File: src/rtl/uart_rx_if.sv
// Bundle of serial line, frame configuration and result strobes for uart_rx.
interface uart_rx_if #(
    parameter int unsigned DATA_WIDTH = 8
);
    logic                  RX_IN;
    logic [5:0]            PRESCALE;
    logic                  PAR_EN;
    logic                  PAR_TYP;
    logic [DATA_WIDTH-1:0] P_DATA;
    logic                  DATA_VALID;
    logic                  PAR_ERR;
    logic                  STP_ERR;

    modport master (
        output RX_IN, PRESCALE, PAR_EN, PAR_TYP,
        input  P_DATA, DATA_VALID, PAR_ERR, STP_ERR
    );

    modport slave (
        input  RX_IN, PRESCALE, PAR_EN, PAR_TYP,
        output P_DATA, DATA_VALID, PAR_ERR, STP_ERR
    );
endinterface

File: src/rtl/uart_rx.sv
// UART receiver: oversampled bits with 3-sample majority vote, optional parity,
// and one-cycle result pulses in the cycle after the stop bit ends.
module uart_rx #(
    parameter int unsigned DATA_WIDTH = 8
) (
    input logic      CLK,
    input logic      RST,
    uart_rx_if.slave bus
);
    localparam int unsigned EDGE_W = 6;
    localparam int unsigned BIT_W  = (DATA_WIDTH > 1) ? $clog2(DATA_WIDTH) : 1;
    localparam logic [BIT_W-1:0] LAST_BIT = BIT_W'(DATA_WIDTH - 1);

    typedef enum logic [2:0] {IDLE, START, DATA, PARITY, STOP} state_t;

    state_t                state, state_next;
    logic [EDGE_W-1:0]     edge_cnt, prescale_lat, half;
    logic [BIT_W-1:0]      bit_cnt;
    logic                  par_en_lat, par_typ_lat, par_bad;
    logic [2:0]            samples;
    logic [DATA_WIDTH-1:0] shift_reg, p_data;
    logic                  data_valid, par_err, stp_err;
    logic                  start_c, bit_end_c, sample_c, bit_val_c;

    function automatic logic [EDGE_W-1:0] decode_prescale(input logic [5:0] raw);
        case (raw)
            6'd16:   return EDGE_W'(16);
            6'd32:   return EDGE_W'(32);
            default: return EDGE_W'(8);
        endcase
    endfunction

    assign half = prescale_lat >> 1;

    // Bit timing strobes and majority vote over the three mid-bit samples.
    always_comb begin
        start_c   = (state == IDLE) && !bus.RX_IN;
        bit_end_c = (state != IDLE) && (edge_cnt == prescale_lat - EDGE_W'(1));
        sample_c  = (state != IDLE) &&
                    ((edge_cnt == half - EDGE_W'(1)) || (edge_cnt == half) ||
                     (edge_cnt == half + EDGE_W'(1)));
        bit_val_c = (samples[0] & samples[1]) | (samples[0] & samples[2]) |
                    (samples[1] & samples[2]);
    end

    always_ff @(posedge CLK or posedge RST) begin
        if (RST) state <= IDLE;
        else     state <= state_next;
    end

    always_comb begin
        state_next = state;
        case (state)
            IDLE:    if (start_c)   state_next = START;
            START:   if (bit_end_c) state_next = bit_val_c ? IDLE : DATA;
            DATA:    if (bit_end_c && (bit_cnt == LAST_BIT))
                         state_next = par_en_lat ? PARITY : STOP;
            PARITY:  if (bit_end_c) state_next = STOP;
            STOP:    if (bit_end_c) state_next = IDLE;
            default: state_next = IDLE;
        endcase
    end

    // Datapath: counters, deserializer, parity tracking and result strobes.
    always_ff @(posedge CLK or posedge RST) begin
        if (RST) begin
            edge_cnt     <= '0;
            bit_cnt      <= '0;
            prescale_lat <= EDGE_W'(8);
            par_en_lat   <= 1'b0;
            par_typ_lat  <= 1'b0;
            par_bad      <= 1'b0;
            samples      <= '0;
            shift_reg    <= '0;
            p_data       <= '0;
            data_valid   <= 1'b0;
            par_err      <= 1'b0;
            stp_err      <= 1'b0;
        end else begin
            data_valid <= 1'b0;
            par_err    <= 1'b0;
            stp_err    <= 1'b0;

            // The detecting IDLE cycle is edge 0, so the start bit resumes at edge 1.
            if (start_c) begin
                prescale_lat <= decode_prescale(bus.PRESCALE);
                par_en_lat   <= bus.PAR_EN;
                par_typ_lat  <= bus.PAR_TYP;
                par_bad      <= 1'b0;
                edge_cnt     <= EDGE_W'(1);
            end else if ((state == IDLE) || bit_end_c) begin
                edge_cnt <= '0;
            end else begin
                edge_cnt <= edge_cnt + EDGE_W'(1);
            end

            if (sample_c) samples <= {samples[1:0], bus.RX_IN};

            if (bit_end_c) begin
                case (state)
                    DATA: begin
                        shift_reg <= DATA_WIDTH'({bit_val_c, shift_reg} >> 1);
                        bit_cnt   <= (bit_cnt == LAST_BIT) ? '0 : bit_cnt + BIT_W'(1);
                    end
                    PARITY: par_bad <= bit_val_c != ((^shift_reg) ^ par_typ_lat);
                    STOP: begin
                        if (bit_val_c && !par_bad) begin
                            p_data     <= shift_reg;
                            data_valid <= 1'b1;
                        end
                        par_err <= par_bad;
                        stp_err <= !bit_val_c;
                    end
                    default: ;
                endcase
            end
        end
    end

    assign bus.P_DATA     = p_data;
    assign bus.DATA_VALID = data_valid;
    assign bus.PAR_ERR    = par_err;
    assign bus.STP_ERR    = stp_err;
endmodule

File: src/flat_wrapper.sv
// flat-port wrapper written by rule: the top's interface ports become plain ports
module uart_rx_flat 
#(
    parameter int unsigned DATA_WIDTH = 8
)
  (CLK, RST, bus_RX_IN, bus_PRESCALE, bus_PAR_EN, bus_PAR_TYP, bus_P_DATA, bus_DATA_VALID, bus_PAR_ERR, bus_STP_ERR);
  uart_rx_if #(.DATA_WIDTH(DATA_WIDTH)) bus_i ();
  input logic CLK;
  input logic RST;
  input wire logic [$bits(bus_i.RX_IN)-1:0] bus_RX_IN;
  input wire logic [$bits(bus_i.PRESCALE)-1:0] bus_PRESCALE;
  input wire logic [$bits(bus_i.PAR_EN)-1:0] bus_PAR_EN;
  input wire logic [$bits(bus_i.PAR_TYP)-1:0] bus_PAR_TYP;
  output wire logic [$bits(bus_i.P_DATA)-1:0] bus_P_DATA;
  output wire logic [$bits(bus_i.DATA_VALID)-1:0] bus_DATA_VALID;
  output wire logic [$bits(bus_i.PAR_ERR)-1:0] bus_PAR_ERR;
  output wire logic [$bits(bus_i.STP_ERR)-1:0] bus_STP_ERR;
  assign bus_i.RX_IN = bus_RX_IN;
  assign bus_i.PRESCALE = bus_PRESCALE;
  assign bus_i.PAR_EN = bus_PAR_EN;
  assign bus_i.PAR_TYP = bus_PAR_TYP;
  assign bus_P_DATA = bus_i.P_DATA;
  assign bus_DATA_VALID = bus_i.DATA_VALID;
  assign bus_PAR_ERR = bus_i.PAR_ERR;
  assign bus_STP_ERR = bus_i.STP_ERR;
  uart_rx #(.DATA_WIDTH(DATA_WIDTH)) u_core (.CLK(CLK), .RST(RST), .bus(bus_i));
endmodule
File: config.mk
export PLATFORM = ihp-sg13g2
export DESIGN_NAME = uart_rx_flat
export DESIGN_NICKNAME = d
export VERILOG_FILES = /design/src/rtl/uart_rx_if.sv /design/src/rtl/uart_rx.sv /design/src/flat_wrapper.sv
export SDC_FILE = /design/constraint.sdc
export NUM_CORES = 1
export LEC_CHECK = 0
export ABC_AREA = 1
export BUFFER_PORTS_ARGS = -buffer_cell sg13g2_buf_4
export CAP_MARGIN = 20
export CORE_ASPECT_RATIO = 0.6
export CORE_MARGIN = 20
export CORE_UTILIZATION = 40
export CTS_CLUSTER_DIAMETER = 60
export DETAILED_ROUTE_END_ITERATION = 7
export GPL_TIMING_DRIVEN = 0
export PLACE_DENSITY = 0.6
export SYNTH_ARGS = -nofsm -noshare
export SYNTH_HDL_FRONTEND = slang
export SYNTH_SLANG_ARGS = --single-unit
File: constraint.sdc
create_clock -name CLK -period 1.1 [get_ports CLK]
set_input_delay 0.11 -clock CLK [delete_from_list [all_inputs] [get_ports CLK]]
set_output_delay 0.11 -clock CLK [all_outputs]
set_load 0.01 [all_outputs]
# ---- Word level (Yosys, flattened, before mapping)
# Cells that the tools add are included.
dict set report totals {
  input_bits 11
  register_bits 43
}
dict set report op_classes {
  n_eq_ne 17
  addsub 5
  bitwise 6
  reduce_logical 17
  muxes 22
}
# operator count
set op_table {}
lappend op_table {{3-bit 2-to-1 mux} 7}
lappend op_table {{6-bit == test} 3}
lappend op_table {{3-bit case mux with 5 select lines} 1}
lappend op_table {{6-bit 2-to-1 mux} 2}
lappend op_table {{6-bit case mux with 2 select lines} 1}
lappend op_table {{1-bit 2-to-1 mux} 10}
lappend op_table {{2-bit by 1-bit != test with 1-bit output, second input constant} 5}
lappend op_table {{8-bit parity} 1}
lappend op_table {{5-bit by 1-bit adder with 6-bit output, second input constant} 1}
lappend op_table {{6-bit by 1-bit adder with 6-bit output, second input constant} 1}
lappend op_table {{3-bit by 2-bit == test with 1-bit output, second input constant} 2}
lappend op_table {{3-bit == test, second input constant} 2}
lappend op_table {{6-bit by 5-bit == test with 1-bit output} 1}
lappend op_table {{6-bit by 5-bit == test with 1-bit output, second input constant} 1}
lappend op_table {{6-bit == test, second input constant} 1}
lappend op_table {{5-bit by 1-bit subtractor with 6-bit output, second input constant} 1}
lappend op_table {{6-bit by 1-bit subtractor with 6-bit output, second input constant} 1}
lappend op_table {{1-bit logical AND} 5}
lappend op_table {{5-bit AND reduction} 1}
lappend op_table {{3-bit by 1-bit adder with 3-bit output, second input constant} 1}
lappend op_table {{1-bit bitwise AND} 3}
lappend op_table {{3-bit by 1-bit == test with 1-bit output, second input constant} 1}
lappend op_table {{1-bit zero test} 3}
lappend op_table {{3-bit zero test} 1}
lappend op_table {{8 further kinds} 11}

# ---- Longest topological paths before layout
# Gate-level depths: netlist (run 1).
dict set report depth {
  ltp_word 7
  mapped_depth 11
  mapped_depth_nobuf 11
}

# ---- Least setup slack after synthesis (run 1)
# No wires, ideal clock.
dict set report synth_timing {
  kind {reg-to-reg}
  startpoint {register u_core.prescale_lat[3]}
  endpoint {register u_core.p_data[0] (netlist: u_core.bus.P_DATA[0])}
  t_arrival_ns 1.001
  period_less_slack_ns 1.120
  path_buffers 2
  setup_slack_ns -0.020
  required_ns 0.981
  path_stages_with_launch 10
  setup_ns 0.119
  cell_sequence {dfrbpq_1 > buf_16 > xnor2_1 > xnor2_1 > nand2_2 > nor2_2 > nand3_1 > buf_4 > nand2_1 > nand2_1}
}
dict set report synth_between {
  elab_chain_len 4
}
# item line_no
set synth_lines {}
lappend synth_lines {{start, declared} uart_rx.sv:17} ;# logic [EDGE_W-1:0] edge_cnt, prescale_lat, half;
lappend synth_lines {{start signal, assigned} uart_rx.sv:86} ;# prescale_lat <= decode_prescale(bus.PRESCALE);
lappend synth_lines {{6-bit by 1-bit subtractor with 6-bit output} uart_rx.sv:38} ;# bit_end_c = (state != IDLE) && (edge_cnt == prescale_lat - EDGE_W'(1));
lappend synth_lines {{6-bit == test} uart_rx.sv:38}
lappend synth_lines {{1-bit logical AND} uart_rx.sv:38}
lappend synth_lines {{3-bit AND reduction (no source line)} -}
lappend synth_lines {{end signal, assigned} uart_rx.sv:108} ;# p_data <= shift_reg;
lappend synth_lines {{end, declared} uart_rx.sv:21} ;# logic [DATA_WIDTH-1:0] shift_reg, p_data;
# No other way between the ends.
# A chain may end at the register's enable or synchronous reset.

# ---- Final worst setup path (run 1)
dict set report layout_timing {
  startpoint {register u_core.prescale_lat[3]}
  endpoint {register u_core.p_data[4] (netlist: u_core.bus.P_DATA[4])}
}
# Same word-level chain as after synthesis.

==> impl_metrics.prom, run 1 <==
# TYPE chip_impl_metric gauge
chip_impl_info{name="outcome",value="finished, violations left"} 1
chip_impl_info{name="violations",value="setup timing"} 1
chip_impl_metric{name="timing.max_cap.violations",unit=""} 0
chip_impl_metric{name="synth_cell_type_count",unit=""} 25
chip_impl_metric{name="max_clock_freq",unit="MHz"} 812
chip_impl_metric{name="wire_length_on_metal3",unit="mm"} 3.86
chip_impl_metric{name="report.final.setup_viol",unit=""} 32
chip_impl_metric{name="worst-slew-pin-transition",unit="ns"} 0.248
chip_impl_info{name="hold_class",value="in2reg"} 1
chip_impl_metric{name="final_nets",unit=""} 338
chip_impl_info{name="critical_path.most_common_cell",value="sg13g2_nand2_2"} 1
chip_impl_metric{name="synth_area_per_cell",unit="um^2"} 15.0
chip_impl_metric{name="drt_iter0_drc",unit=""} 83
chip_impl_metric{name="avgViaCountPerCell",unit=""} 5.42
chip_impl_metric{name="power_per_cell_area",unit="mW/mm^2"} 934
chip_impl_metric{name="grt_util_metal4",unit=""} 0
chip_impl_info{name="setup.worst_path.end_class",value="flip-flop"} 1
chip_impl_info{name="tritoncts_clock_tree",value="done"} 1
chip_impl_metric{name="antenna_cells_inserted",unit=""} 0
chip_impl_metric{name="worst_ir_drop_vdd",unit="mV"} 11.7
chip_impl_metric{name="synthesis.yosys.warnings",unit=""} 1
chip_impl_metric{name="timing.clock.skew",unit="ns"} 0.00733
chip_impl_metric{name="flow.area_growth_from_synthesis",unit="%"} 27.7
chip_impl_metric{name="tritoncts_sinks",unit=""} 40
chip_impl_metric{name="synth.cell_area",unit="mm^2"} 0.00388
chip_impl_metric{name="timing.final.crit_period",unit="ns"} 1.23
chip_impl_metric{name="antenna_violating_nets_post_route",unit=""} 0
chip_impl_metric{name="drc",unit=""} 0
chip_impl_metric{name="routed-wl-metal4",unit="um"} 31
chip_impl_info{name="critical_path.startpoint_type",value="flip-flop"} 1
chip_impl_info{name="crit_path_top_delay_cell",value="sg13g2_dfrbpq_2"} 1
chip_impl_metric{name="critPathArrivalTime",unit="ns"} 1.35
chip_impl_info{name="grt_setup_unrepaired",value="yes"} 1
chip_impl_metric{name="core-area",unit="mm^2"} 0.00910
chip_impl_metric{name="wl_metal2",unit="mm"} 3.34
chip_impl_metric{name="p_leak",unit="nW"} 288
chip_impl_metric{name="grt_use_total",unit=""} 0.0530
chip_impl_metric{name="starting_density_of_the_core",unit=""} 0.426
chip_impl_metric{name="post-place-ws",unit="ns"} -0.451
chip_impl_metric{name="cts_htree_levels",unit=""} 3
chip_impl_metric{name="grt_antenna_before_repair",unit=""} 0
chip_impl_metric{name="hpwlAfterDp",unit="mm"} 5.19
chip_impl_metric{name="placed_cells_incl_taps",unit=""} 294
chip_impl_metric{name="die_width",unit="um"} 167
chip_impl_metric{name="setup_total_negative_slack",unit="ns"} -3.20
chip_impl_metric{name="final_critical_path_setup_slack",unit="ns"} -0.132
chip_impl_metric{name="grt_max_degree",unit=""} 9
chip_impl_metric{name="netlist_instances",unit=""} 258
chip_impl_metric{name="finalCritPeriodShare",unit=""} 1.12
chip_impl_metric{name="grt_use_metal2",unit=""} 0.113
chip_impl_metric{name="relSlewSlack",unit=""} 0.901
chip_impl_metric{name="placement_rows",unit=""} 19
chip_impl_metric{name="num_vias",unit=""} 1798
chip_impl_metric{name="final.fill_count",unit=""} 512
chip_impl_metric{name="global_route_congestion_overflow_total",unit=""} 0
chip_impl_metric{name="wirelength",unit="mm"} 7.23
chip_impl_info{name="grt_busiest_layer",value="Metal2"} 1
chip_impl_metric{name="worstPathMaxFanout",unit=""} 8
chip_impl_info{name="timing.critical_path.cells",value="xnor2_1, xnor2_1, nand2_2, nor2_2, nand3_1, buf_4, buf_16, nand2_2, nand2_2"} 1
chip_impl_metric{name="die_height",unit="um"} 116
chip_impl_metric{name="cp_data_required_time",unit="ns"} 1.22
chip_impl_metric{name="final_cells",unit=""} 332
chip_impl_metric{name="ctsHoldBuffers",unit=""} 0
chip_impl_metric{name="cts-buffers-inserted",unit=""} 9
chip_impl_metric{name="critPathMaxStageDelay",unit="ns"} 0.23
chip_impl_metric{name="worst_skew_pair.late_latency",unit="ns"} 0.23
chip_impl_metric{name="seq_area_frac_synth",unit=""} 0.505
chip_impl_metric{name="final-hold-violation-count",unit=""} 0
chip_impl_metric{name="route.detailed.wl_per_inst",unit="um"} 21.8
chip_impl_metric{name="die_area",unit="mm^2"} 0.0194
chip_impl_metric{name="drive_above_1_share",unit=""} 0.328
chip_impl_metric{name="tap_cells",unit=""} 0
chip_impl_metric{name="drt_pre_antenna_iters",unit=""} 4
chip_impl_metric{name="synth_net_count",unit=""} 269
chip_impl_metric{name="clk_pin_slew",unit="ns"} 0.05
chip_impl_info{name="critical_path_class",value="reg2reg"} 1
chip_impl_metric{name="grt_pass1_vias",unit=""} 2002
chip_impl_metric{name="cts.path.max_buffers",unit=""} 2
chip_impl_metric{name="gp_congestion",unit=""} 0.499
chip_impl_metric{name="power.total",unit="mW"} 4.63
chip_impl_metric{name="pins_over_their_fanout_limit",unit=""} 0
chip_impl_metric{name="final-max-slew-violation-count",unit=""} 0
chip_impl_metric{name="globalRoutemetal3Util",unit=""} 0.100
chip_impl_metric{name="io_buffer_count",unit=""} 21
chip_impl_metric{name="fin_util",unit=""} 0.544
chip_impl_metric{name="postSynthRegisterBits",unit=""} 40
chip_impl_info{name="cts.root.buffer_cell",value="sg13g2_buf_4"} 1
chip_impl_metric{name="io_pins",unit=""} 22
chip_impl_metric{name="grt_pass1_wl",unit="mm"} 11.8
cell families (layout without fill, tap and decap cells):
kind of cell / after synthesis / in the layout / share of synthesized area
and+or+nand+nor: 144 / 144 / 0.301
DFF: 40 / 40 / 0.505
buffers and inverters: 32 / 106 / 0.0599
xor gates and xnor gates: 22 / 22 / 0.0823
AOI/OAI and AO/OA: 18 / 18 / 0.0426
muxes: 2 / 2 / 0.00935
layer usage:
metal   part of all wire  up-vias
Metal1                 -      996
Metal4            0.0043        0
Metal2              0.46      793
Metal3              0.53        9
Metal5                 0        -
report_power, final:
group / switching (mW) / internal [mW]
combinational: 0.725 / 0.627
sequential: 0.192 / 2.36
clock: 0.356 / 0.371
layout make-up:
class	count	area, um^2	share of cell area
timing repair buffer	60	735	0.148
buffer	3	30.8	0.00622
inverter	27	151	0.0304
sequential	40	1970	0.398
multi-input combinational	186	1890	0.381
clock buffer	16	181	0.0366
worst paths after layout:
check / startpoint / to / slack (ns) / cells past startpoint
max: u_core.prescale_lat[3] / u_core.bus.P_DATA[4] / -0.13 / 9
min: bus_RX_IN / u_core.samples[0] / 0.05 / 3
max reg2reg: u_core.prescale_lat[3] / u_core.bus.P_DATA[4] / -0.13 / 9
min reg2reg: u_core.bus.P_DATA[6] / u_core.bus.P_DATA[6] / 0.29 / 2
max in group asynchronous: RST / u_core.bus.STP_ERR / 0.40 / 5
min in group asynchronous: RST / u_core.state[1] / 0.40 / 4
through the flow:
| step | area (um^2) | hold slack [ns] |
|---|---|---|
| 3_5_place_dp | 4290 | 0.282 |
| 3_3_place_gp | 4190 | 0.279 |
| 4_1_cts | 4790 | 0.0453 |
| 2_1_floorplan | 3880 | 0.217 |
| 6_report | 4960 | 0.0536 |
| 5_1_grt | 4960 | 0.0363 |
layout by cell type, fill, tap and decap left out, types with 3 or more instances in the layout:
master           netlist  routed
sg13g2_nor3_2          0       4
sg13g2_nand4_1         8       8
sg13g2_buf_8           0       6
sg13g2_nor3_1          9       5
sg13g2_nor2b_2         2       3
sg13g2_nand2b_1        3       3
sg13g2_o21ai_1        11      11
sg13g2_dfrbpq_2        0       6
sg13g2_nor2_1         25      17
sg13g2_nand3_1        11      11
sg13g2_nor2_2          3      11
sg13g2_xor2_1          8       8
sg13g2_dfrbpq_1       40      34
sg13g2_nand2_1        76      44
sg13g2_buf_2           2       7
sg13g2_inv_1          27      25
sg13g2_buf_4           1      31
sg13g2_nand2_2         2      34
sg13g2_buf_1           1      34
sg13g2_xnor2_1        14      14
sg13g2_a21oi_2         0       4
worst max-delay path: cells and delay by family, from the launching register on:
family                    cells  cell delay, ns
and+or+nand+nor               5            0.37
xor gates and xnor gates      2            0.32
DFF                           1            0.23
buffers and inverters         2            0.19
synthesized netlist by cell type:
cell              n  share of area
sg13g2_buf_1      1         0.0019
sg13g2_nor3_1     9          0.021
sg13g2_nor2_1    25          0.047
sg13g2_xor2_1     8          0.030
sg13g2_nand3b_1   2         0.0065
sg13g2_buf_16     1          0.012
sg13g2_a22oi_1    1         0.0028
sg13g2_buf_2      2         0.0047
sg13g2_nand2b_1   3         0.0070
sg13g2_dfrbpq_1  40           0.51
sg13g2_nor2b_2    2         0.0065
sg13g2_or2_1      1         0.0023
sg13g2_nand3_1   11          0.026
sg13g2_buf_4      1         0.0037
sg13g2_mux2_1     2         0.0094
sg13g2_o21ai_1   11          0.026
sg13g2_nand2_1   76           0.14
sg13g2_nand4_1    8          0.022
sg13g2_nor2_2     3         0.0084
sg13g2_or4_1      1         0.0037
sg13g2_xnor2_1   14          0.052
sg13g2_nor2b_1    1         0.0023
sg13g2_inv_1     27          0.038
sg13g2_a21oi_1    6          0.014
sg13g2_nand2_2    2         0.0056
timing repair:
action | in CTS | in global routing
resized for setup | 46 | 34
setup buffers | 21 | 7
setup endpoints to repair | 39 | 35
pin swaps | 12 | 10
No activity file was read; power rests on OpenSTA's default activity.
==> run 2: changes to the inputs <==
--- a/config.mk
+++ b/config.mk
@@ -9,7 +9,7 @@
 export BUFFER_PORTS_ARGS = -buffer_cell sg13g2_buf_4
 export CAP_MARGIN = 20
 export CORE_ASPECT_RATIO = 0.6
-export CORE_MARGIN = 20
+export CORE_MARGIN = 24
 export CORE_UTILIZATION = 40
 export CTS_CLUSTER_DIAMETER = 60
 export DETAILED_ROUTE_END_ITERATION = 7
==> impl_metrics.prom, run 2 (synthesis results as in run 1) <==
# TYPE chip_impl_metric gauge
chip_impl_metric{name="fin_util",unit=""} 0.554
chip_impl_metric{name="die_height",unit="um"} 124
chip_impl_info{name="most_frequent_cells_in_the_layout",value="sg13g2_nand2_1, sg13g2_buf_1, sg13g2_buf_4, sg13g2_dfrbpq_1, sg13g2_nand2_2"} 1
chip_impl_metric{name="placed_cells_incl_taps",unit=""} 293
chip_impl_metric{name="drive_above_1_share",unit=""} 0.320
chip_impl_metric{name="grt_max_degree",unit=""} 9
chip_impl_metric{name="post-place-ws",unit="ns"} -0.402
chip_impl_metric{name="power.total",unit="mW"} 4.72
chip_impl_metric{name="die_area",unit="mm^2"} 0.0218
chip_impl_metric{name="clk_pin_slew",unit="ns"} 0.04
chip_impl_info{name="final_common_cell",value="sg13g2_nand2_1"} 1
chip_impl_metric{name="final-max-slew-violation-count",unit=""} 0
chip_impl_metric{name="cts-buffers-inserted",unit=""} 9
chip_impl_metric{name="grt_pass1_vias",unit=""} 1875
chip_impl_metric{name="worst-slew-pin-transition",unit="ns"} 0.251
chip_impl_metric{name="critPathArrivalTime",unit="ns"} 1.28
chip_impl_metric{name="worst_ir_drop_vdd",unit="mV"} 21.9
chip_impl_metric{name="drt_iter0_drc",unit=""} 73
chip_impl_metric{name="worst_r2r_path_depth",unit=""} 10
chip_impl_info{name="cts.root.buffer_cell",value="sg13g2_buf_4"} 1
chip_impl_metric{name="io_pins",unit=""} 22
chip_impl_info{name="ff_to_ff_end",value="u_core.bit_cnt[0]"} 1
chip_impl_info{name="timing.hold.worst_endpoint",value="u_core.samples[0]"} 1
chip_impl_metric{name="die_width",unit="um"} 175
chip_impl_metric{name="starting_density_of_the_core",unit=""} 0.426
chip_impl_metric{name="grt_pass1_wl",unit="mm"} 11.6
chip_impl_info{name="hold_path_startpoint",value="bus_RX_IN"} 1
chip_impl_metric{name="final_critical_path_setup_slack",unit="ns"} -0.0749
chip_impl_info{name="critical_path.startpoint_type",value="flip-flop"} 1
chip_impl_metric{name="timing.final.crit_period",unit="ns"} 1.17
chip_impl_metric{name="tritoncts_sinks",unit=""} 40
chip_impl_metric{name="worstPathMaxFanout",unit=""} 8
chip_impl_metric{name="drc",unit=""} 0
chip_impl_info{name="outcome",value="finished, violations left"} 1
chip_impl_metric{name="hold_depth",unit=""} 3
chip_impl_metric{name="wirelength",unit="mm"} 7.34
chip_impl_metric{name="worst_skew_pair.late_latency",unit="ns"} 0.24
chip_impl_metric{name="hpwlAfterDp",unit="mm"} 5.24
chip_impl_metric{name="p_leak",unit="nW"} 287
chip_impl_metric{name="antenna_cells_inserted",unit=""} 0
chip_impl_info{name="worstReg2RegStart",value="u_core.state[1]"} 1
chip_impl_metric{name="detailed_place.area",unit="mm^2"} 0.00429
chip_impl_metric{name="antenna_violating_nets_post_route",unit=""} 0
chip_impl_metric{name="route.detailed.wl_per_inst",unit="um"} 21.8
chip_impl_metric{name="setup.reg_to_reg.worst_slack",unit="ns"} -0.07
chip_impl_metric{name="final-hold-violation-count",unit=""} 0
chip_impl_metric{name="grt_antenna_before_repair",unit=""} 0
chip_impl_metric{name="avgViaCountPerCell",unit=""} 5.48
chip_impl_info{name="crit_path_top_delay_cell",value="sg13g2_dfrbpq_2"} 1
chip_impl_metric{name="core-area",unit="mm^2"} 0.00910
chip_impl_metric{name="cts.path.max_buffers",unit=""} 2
chip_impl_metric{name="fin_area",unit="mm^2"} 0.00505
chip_impl_metric{name="cp_data_required_time",unit="ns"} 1.21
chip_impl_metric{name="grt_use_total",unit=""} 0.0471
chip_impl_metric{name="final_nets",unit=""} 343
chip_impl_info{name="setup.worst_path.end_class",value="flip-flop"} 1
chip_impl_metric{name="io_buffer_count",unit=""} 21
chip_impl_metric{name="final_cells",unit=""} 337
chip_impl_metric{name="global_route_congestion_overflow_total",unit=""} 0
chip_impl_info{name="timing.critical_path.cells",value="nor2_2, nand2_2, buf_8, nand3_1, nor2_2, nand2_2, nor2b_2, buf_8, buf_16, xor2_1"} 1
chip_impl_metric{name="num_vias",unit=""} 1846
chip_impl_metric{name="power_per_cell_area",unit="mW/mm^2"} 936
chip_impl_info{name="tritoncts_clock_tree",value="done"} 1
chip_impl_metric{name="max_clock_freq",unit="MHz"} 851
chip_impl_metric{name="gp_congestion",unit=""} 0.488
chip_impl_metric{name="timing.max_cap.violations",unit=""} 0
chip_impl_metric{name="report.final.setup_viol",unit=""} 22
chip_impl_metric{name="cts_htree_levels",unit=""} 3
chip_impl_info{name="violations",value="setup timing"} 1
chip_impl_metric{name="finalCritPeriodShare",unit=""} 1.07
chip_impl_metric{name="drt_pre_antenna_iters",unit=""} 4
chip_impl_metric{name="critPathMaxStageDelay",unit="ns"} 0.21
chip_impl_metric{name="placement_rows",unit=""} 19
chip_impl_metric{name="timing.clock.skew",unit="ns"} 0.00389
chip_impl_info{name="grt_setup_unrepaired",value="yes"} 1
chip_impl_metric{name="tap_cells",unit=""} 0
chip_impl_metric{name="flow.area_growth_from_synthesis",unit="%"} 30.1
chip_impl_metric{name="relSlewSlack",unit=""} 0.900
chip_impl_info{name="hold_class",value="in2reg"} 1
chip_impl_metric{name="pins_over_their_fanout_limit",unit=""} 0
chip_impl_info{name="critical_path_class",value="reg2reg"} 1
chip_impl_metric{name="ctsHoldBuffers",unit=""} 0
chip_impl_metric{name="final.fill_count",unit=""} 497
## run 2: cell types whose count changed in the layout (fill, tap and decap cells not counted), sizes merged
cell / change
buf: +5
## run 2: final cells by class
| type | instances | area (um^2) | share of cell area |
|---|---|---|---|
| inverters | 27 | 154 | 0.0306 |
| plain buffers | 3 | 54.4 | 0.0108 |
| multi-input cells | 186 | 1870 | 0.371 |
| clock buffers | 16 | 181 | 0.0360 |
| flip-flops and latches | 40 | 1970 | 0.391 |
| repair buffers | 65 | 811 | 0.161 |
## run 2: worst max-delay path by stage
| stage | from | end | slack, ns | depth (start not counted) |
|---|---|---|---|---|
| floorplan | u_core.prescale_lat[3] | u_core.bus.P_DATA[0] | 0.0001 | 9 |
| global placement | RST | u_core.bit_cnt[1] | -0.30 | 2 |
| detailed placement | u_core.state[0] | u_core.bit_cnt[2] | -0.40 | 11 |
| CTS | u_core.prescale_lat[3] | u_core.bus.P_DATA[5] | -0.07 | 8 |
| global route | u_core.edge_cnt[0] | u_core.bus.P_DATA[3] | -0.16 | 10 |
| finish | u_core.state[1] | u_core.bit_cnt[0] | -0.07 | 10 |
## run 2: power by group
part,switching (mW),internal (mW),total [mW]
clock,0.339,0.371,0.710
combinational,0.758,0.694,1.45
sequential,0.198,2.36,2.56
## run 2: routing by layer
metal	up-vias	global-route usage	wire length, um
Metal1	1006	-	-
Metal4	0	0	135
Metal2	812	0.0992	3400
Metal5	-	0	0
Metal3	28	0.0898	3810
## run 2: critical path, delay by kind of cell, from the launching register on
family / cells / cell delay [ns]
buffers and inverters: 3 / 0.26
flip-flops: 1 / 0.21
XOR/XNOR: 1 / 0.10
AND/OR/NAND/NOR: 6 / 0.47
## run 2: timing repair
action	4_1_cts	5_1_grt
setup endpoints to repair	37	40
pin swaps	11	12
setup buffers	19	19
resized for setup	41	43
## run 2: stage by stage
step	hold WS [ns]	TNS, ns
after detailed placement	0.280	-8.90
after global routing	0.0376	-3.70
after CTS	0.0365	-0.964
after floorplan	0.217	0
after global placement	0.279	-15.95
final	0.0542	-0.889
==> run 3: changes to the inputs <==
--- a/config.mk
+++ b/config.mk
@@ -10,11 +10,11 @@
 export CAP_MARGIN = 20
 export CORE_ASPECT_RATIO = 0.6
 export CORE_MARGIN = 24
-export CORE_UTILIZATION = 40
+export CORE_UTILIZATION = 53
 export CTS_CLUSTER_DIAMETER = 60
 export DETAILED_ROUTE_END_ITERATION = 7
 export GPL_TIMING_DRIVEN = 0
-export PLACE_DENSITY = 0.6
+export PLACE_DENSITY = 0.77
 export SYNTH_ARGS = -nofsm -noshare
 export SYNTH_HDL_FRONTEND = slang
 export SYNTH_SLANG_ARGS = --single-unit
==> impl_metrics.prom, run 3 (synthesis results as in run 1) <==
# TYPE chip_impl_metric gauge
chip_impl_metric{name="antenna_cells_inserted",unit=""} 0
chip_impl_info{name="grt_busiest_layer",value="Metal2"} 1
chip_impl_metric{name="grt_antenna_before_repair",unit=""} 0
chip_impl_metric{name="cp_num_cells",unit=""} 10
chip_impl_metric{name="grt_use_metal2",unit=""} 0.139
chip_impl_metric{name="power.total",unit="mW"} 4.72
chip_impl_metric{name="cellInternalPower",unit="mW"} 3.36
chip_impl_metric{name="drive_above_1_share",unit=""} 0.323
chip_impl_metric{name="wirelength",unit="mm"} 8.31
chip_impl_metric{name="max_clock_freq",unit="MHz"} 792
chip_impl_info{name="final_common_cell",value="sg13g2_nand2_1"} 1
chip_impl_metric{name="die_area",unit="mm^2"} 0.0181
chip_impl_metric{name="tritoncts_sinks",unit=""} 40
chip_impl_metric{name="post-place-ws",unit="ns"} -0.485
chip_impl_metric{name="worstPathMaxFanout",unit=""} 7
chip_impl_metric{name="cp_num_buf_inv",unit=""} 3
chip_impl_metric{name="power_per_cell_area",unit="mW/mm^2"} 942
chip_impl_metric{name="clkPwrFrac",unit=""} 0.151
chip_impl_info{name="setup.worst_path.end_class",value="flip-flop"} 1
chip_impl_metric{name="final_nets",unit=""} 343
chip_impl_info{name="crit_path_top_delay_cell",value="sg13g2_dfrbpq_2"} 1
chip_impl_metric{name="pins_over_their_fanout_limit",unit=""} 0
chip_impl_metric{name="final.fill_count",unit=""} 280
chip_impl_metric{name="die_height",unit="um"} 114
chip_impl_metric{name="grt_max_degree",unit=""} 9
chip_impl_info{name="hold_class",value="in2reg"} 1
chip_impl_metric{name="grt_util_metal4",unit=""} 0
chip_impl_metric{name="global_route_congestion_overflow_total",unit=""} 0
chip_impl_metric{name="worst_skew_pair.late_latency",unit="ns"} 0.23
chip_impl_metric{name="hpwlAfterDp",unit="mm"} 5.24
chip_impl_metric{name="timing.final.crit_period",unit="ns"} 1.26
chip_impl_metric{name="avgViaCountPerCell",unit=""} 5.91
chip_impl_info{name="critical_path.startpoint_type",value="flip-flop"} 1
chip_impl_info{name="most_frequent_cells_in_the_layout",value="sg13g2_nand2_1, sg13g2_buf_1, sg13g2_buf_4, sg13g2_dfrbpq_1, sg13g2_nand2_2"} 1
chip_impl_metric{name="route.detailed.wl_per_inst",unit="um"} 24.6
chip_impl_info{name="timing.critical_path.cells",value="xnor2_1, xnor2_1, nand2_2, nor2_2, buf_8, nand3_1, buf_4, buf_2, nand2_1, nand2_1"} 1
chip_impl_metric{name="critPathArrivalTime",unit="ns"} 1.37
chip_impl_metric{name="cts.path.max_buffers",unit=""} 2
chip_impl_metric{name="core-area",unit="mm^2"} 0.00668
chip_impl_info{name="worst_path_dominant_cell_family",value="simple AND/OR/NAND/NOR gates"} 1
chip_impl_info{name="cts.root.buffer_cell",value="sg13g2_buf_4"} 1
chip_impl_metric{name="cp_data_required_time",unit="ns"} 1.21
chip_impl_metric{name="sw_frac_of_total",unit=""} 0.288
chip_impl_metric{name="starting_density_of_the_core",unit=""} 0.581
chip_impl_info{name="tritoncts_clock_tree",value="done"} 1
chip_impl_metric{name="num_vias",unit=""} 1991
chip_impl_metric{name="drt_pre_antenna_iters",unit=""} 4
chip_impl_info{name="critical_path_class",value="reg2reg"} 1
chip_impl_metric{name="finalCritPeriodShare",unit=""} 1.15
chip_impl_metric{name="power.share.combinational",unit=""} 0.306
chip_impl_metric{name="io_buffer_count",unit=""} 21
chip_impl_metric{name="tap_cells",unit=""} 0
chip_impl_metric{name="p_seq_frac",unit=""} 0.542
chip_impl_metric{name="cts_htree_levels",unit=""} 3
chip_impl_metric{name="timing.clock.skew",unit="ns"} 0.00589
chip_impl_info{name="violations",value="setup timing"} 1
chip_impl_metric{name="cts-buffers-inserted",unit=""} 9
chip_impl_metric{name="worst-slew-pin-transition",unit="ns"} 0.243
chip_impl_metric{name="drt_iter0_drc",unit=""} 126
chip_impl_info{name="outcome",value="finished, violations left"} 1
chip_impl_metric{name="p_leak",unit="nW"} 143
chip_impl_metric{name="final-max-slew-violation-count",unit=""} 0
chip_impl_metric{name="critPathMaxStageDelay",unit="ns"} 0.23
chip_impl_metric{name="final_critical_path_setup_slack",unit="ns"} -0.163
chip_impl_metric{name="hold_depth",unit=""} 3
chip_impl_metric{name="grt_pass1_vias",unit=""} 1976
chip_impl_metric{name="wire_length_on_metal3",unit="mm"} 3.98
chip_impl_metric{name="drc",unit=""} 0
chip_impl_metric{name="setup_total_negative_slack",unit="ns"} -3.50
chip_impl_metric{name="placement_rows",unit=""} 16
chip_impl_metric{name="timing.max_cap.violations",unit=""} 0
chip_impl_metric{name="clk_pin_slew",unit="ns"} 0.04
chip_impl_info{name="grt_setup_unrepaired",value="yes"} 1
chip_impl_metric{name="ctsHoldBuffers",unit=""} 0
chip_impl_metric{name="gp_congestion",unit=""} 0.505
chip_impl_metric{name="io_pins",unit=""} 22
chip_impl_metric{name="flow.area_growth_from_synthesis",unit="%"} 29.0
chip_impl_metric{name="placed_cells_incl_taps",unit=""} 293
chip_impl_metric{name="grt_pass1_wl",unit="mm"} 12.2
chip_impl_metric{name="die_width",unit="um"} 158
chip_impl_metric{name="final-hold-violation-count",unit=""} 0
chip_impl_metric{name="routed-wl-metal4",unit="um"} 323
chip_impl_metric{name="netSwitchingPower",unit="mW"} 1.36
chip_impl_metric{name="antenna_violating_nets_post_route",unit=""} 0
chip_impl_metric{name="report.final.setup_viol",unit=""} 32
chip_impl_metric{name="final_cells",unit=""} 337
chip_impl_metric{name="globalRoutemetal3Util",unit=""} 0.105
chip_impl_metric{name="grt_use_total",unit=""} 0.0599
chip_impl_metric{name="relSlewSlack",unit=""} 0.903
chip_impl_metric{name="worst_ir_drop_vdd",unit="mV"} 11.5
chip_impl_metric{name="worst_hold_slack",unit="ns"} 0.0811
chip_impl_metric{name="worst_r2r_path_depth",unit=""} 10
chip_impl_metric{name="wl_metal2",unit="mm"} 4.00
## run 3: path summary, 6_finish.rpt
path,endpoint,startpoint,slack (ns)
worst max-delay path,u_core.bus.P_DATA[0],u_core.prescale_lat[3],-0.16
worst min-delay path,u_core.samples[0],bus_RX_IN,0.08
worst max register to register,u_core.bus.P_DATA[0],u_core.prescale_lat[3],-0.16
worst min register to register,u_core.bus.P_DATA[6],u_core.bus.P_DATA[6],0.29
max in group asynchronous,u_core.bus.P_DATA[5],RST,0.29
min in group asynchronous,u_core.state[2],RST,0.26
## run 3: what timing repair did
action,4_1_cts,5_1_grt
endpoints found under the hold margin,0,0
pin swaps,11,15
setup endpoints to repair,37,35
resized for setup,45,39
setup buffers,21,15
## run 3: metal layers
layer,vias to the layer above,share of wire
Metal3,60,0.48
Metal1,1006,-
Metal4,0,0.039
Metal2,925,0.48
Metal5,-,0
## run 3: final cells by class
| type | count | area, um^2 | area share |
|---|---|---|---|
| buffer | 3 | 30.8 | 0.00616 |
| sequential | 40 | 1980 | 0.395 |
| clock buffer | 16 | 181 | 0.0362 |
| timing repair buffer | 65 | 806 | 0.161 |
| inverter | 27 | 152 | 0.0304 |
| multi-input combinational | 186 | 1860 | 0.372 |
## run 3: power by group through the flow
stage / logic (mW) / registers [mW] / clock network, mW
after floorplan: 0.825 / 2.49 / 0
final: 1.45 / 2.56 / 0.715
after global placement: 1.00 / 2.55 / 0
after detailed placement: 1.06 / 2.55 / 0
after CTS: 1.18 / 2.54 / 0.724
after global routing: 1.59 / 2.58 / 0.785
## run 3: worst reg2reg max path: stages, from the launching register on
cell and delay (ns):
sg13g2_dfrbpq_2 0.23, sg13g2_xnor2_1 0.18, sg13g2_xnor2_1 0.15, sg13g2_nand2_2 0.08, sg13g2_nor2_2 0.09, sg13g2_buf_8 0.09, sg13g2_nand3_1 0.08, sg13g2_buf_4 0.10
sg13g2_buf_2 0.08, sg13g2_nand2_1 0.03, sg13g2_nand2_1 0.05
## run 3: through the flow
stage	area [um^2]	utilization
2_1_floorplan	3880	-
3_3_place_gp	4190	0.627
3_5_place_dp	4290	0.642
4_1_cts	4750	0.712
5_1_grt	5010	0.750
6_report	5010	0.750
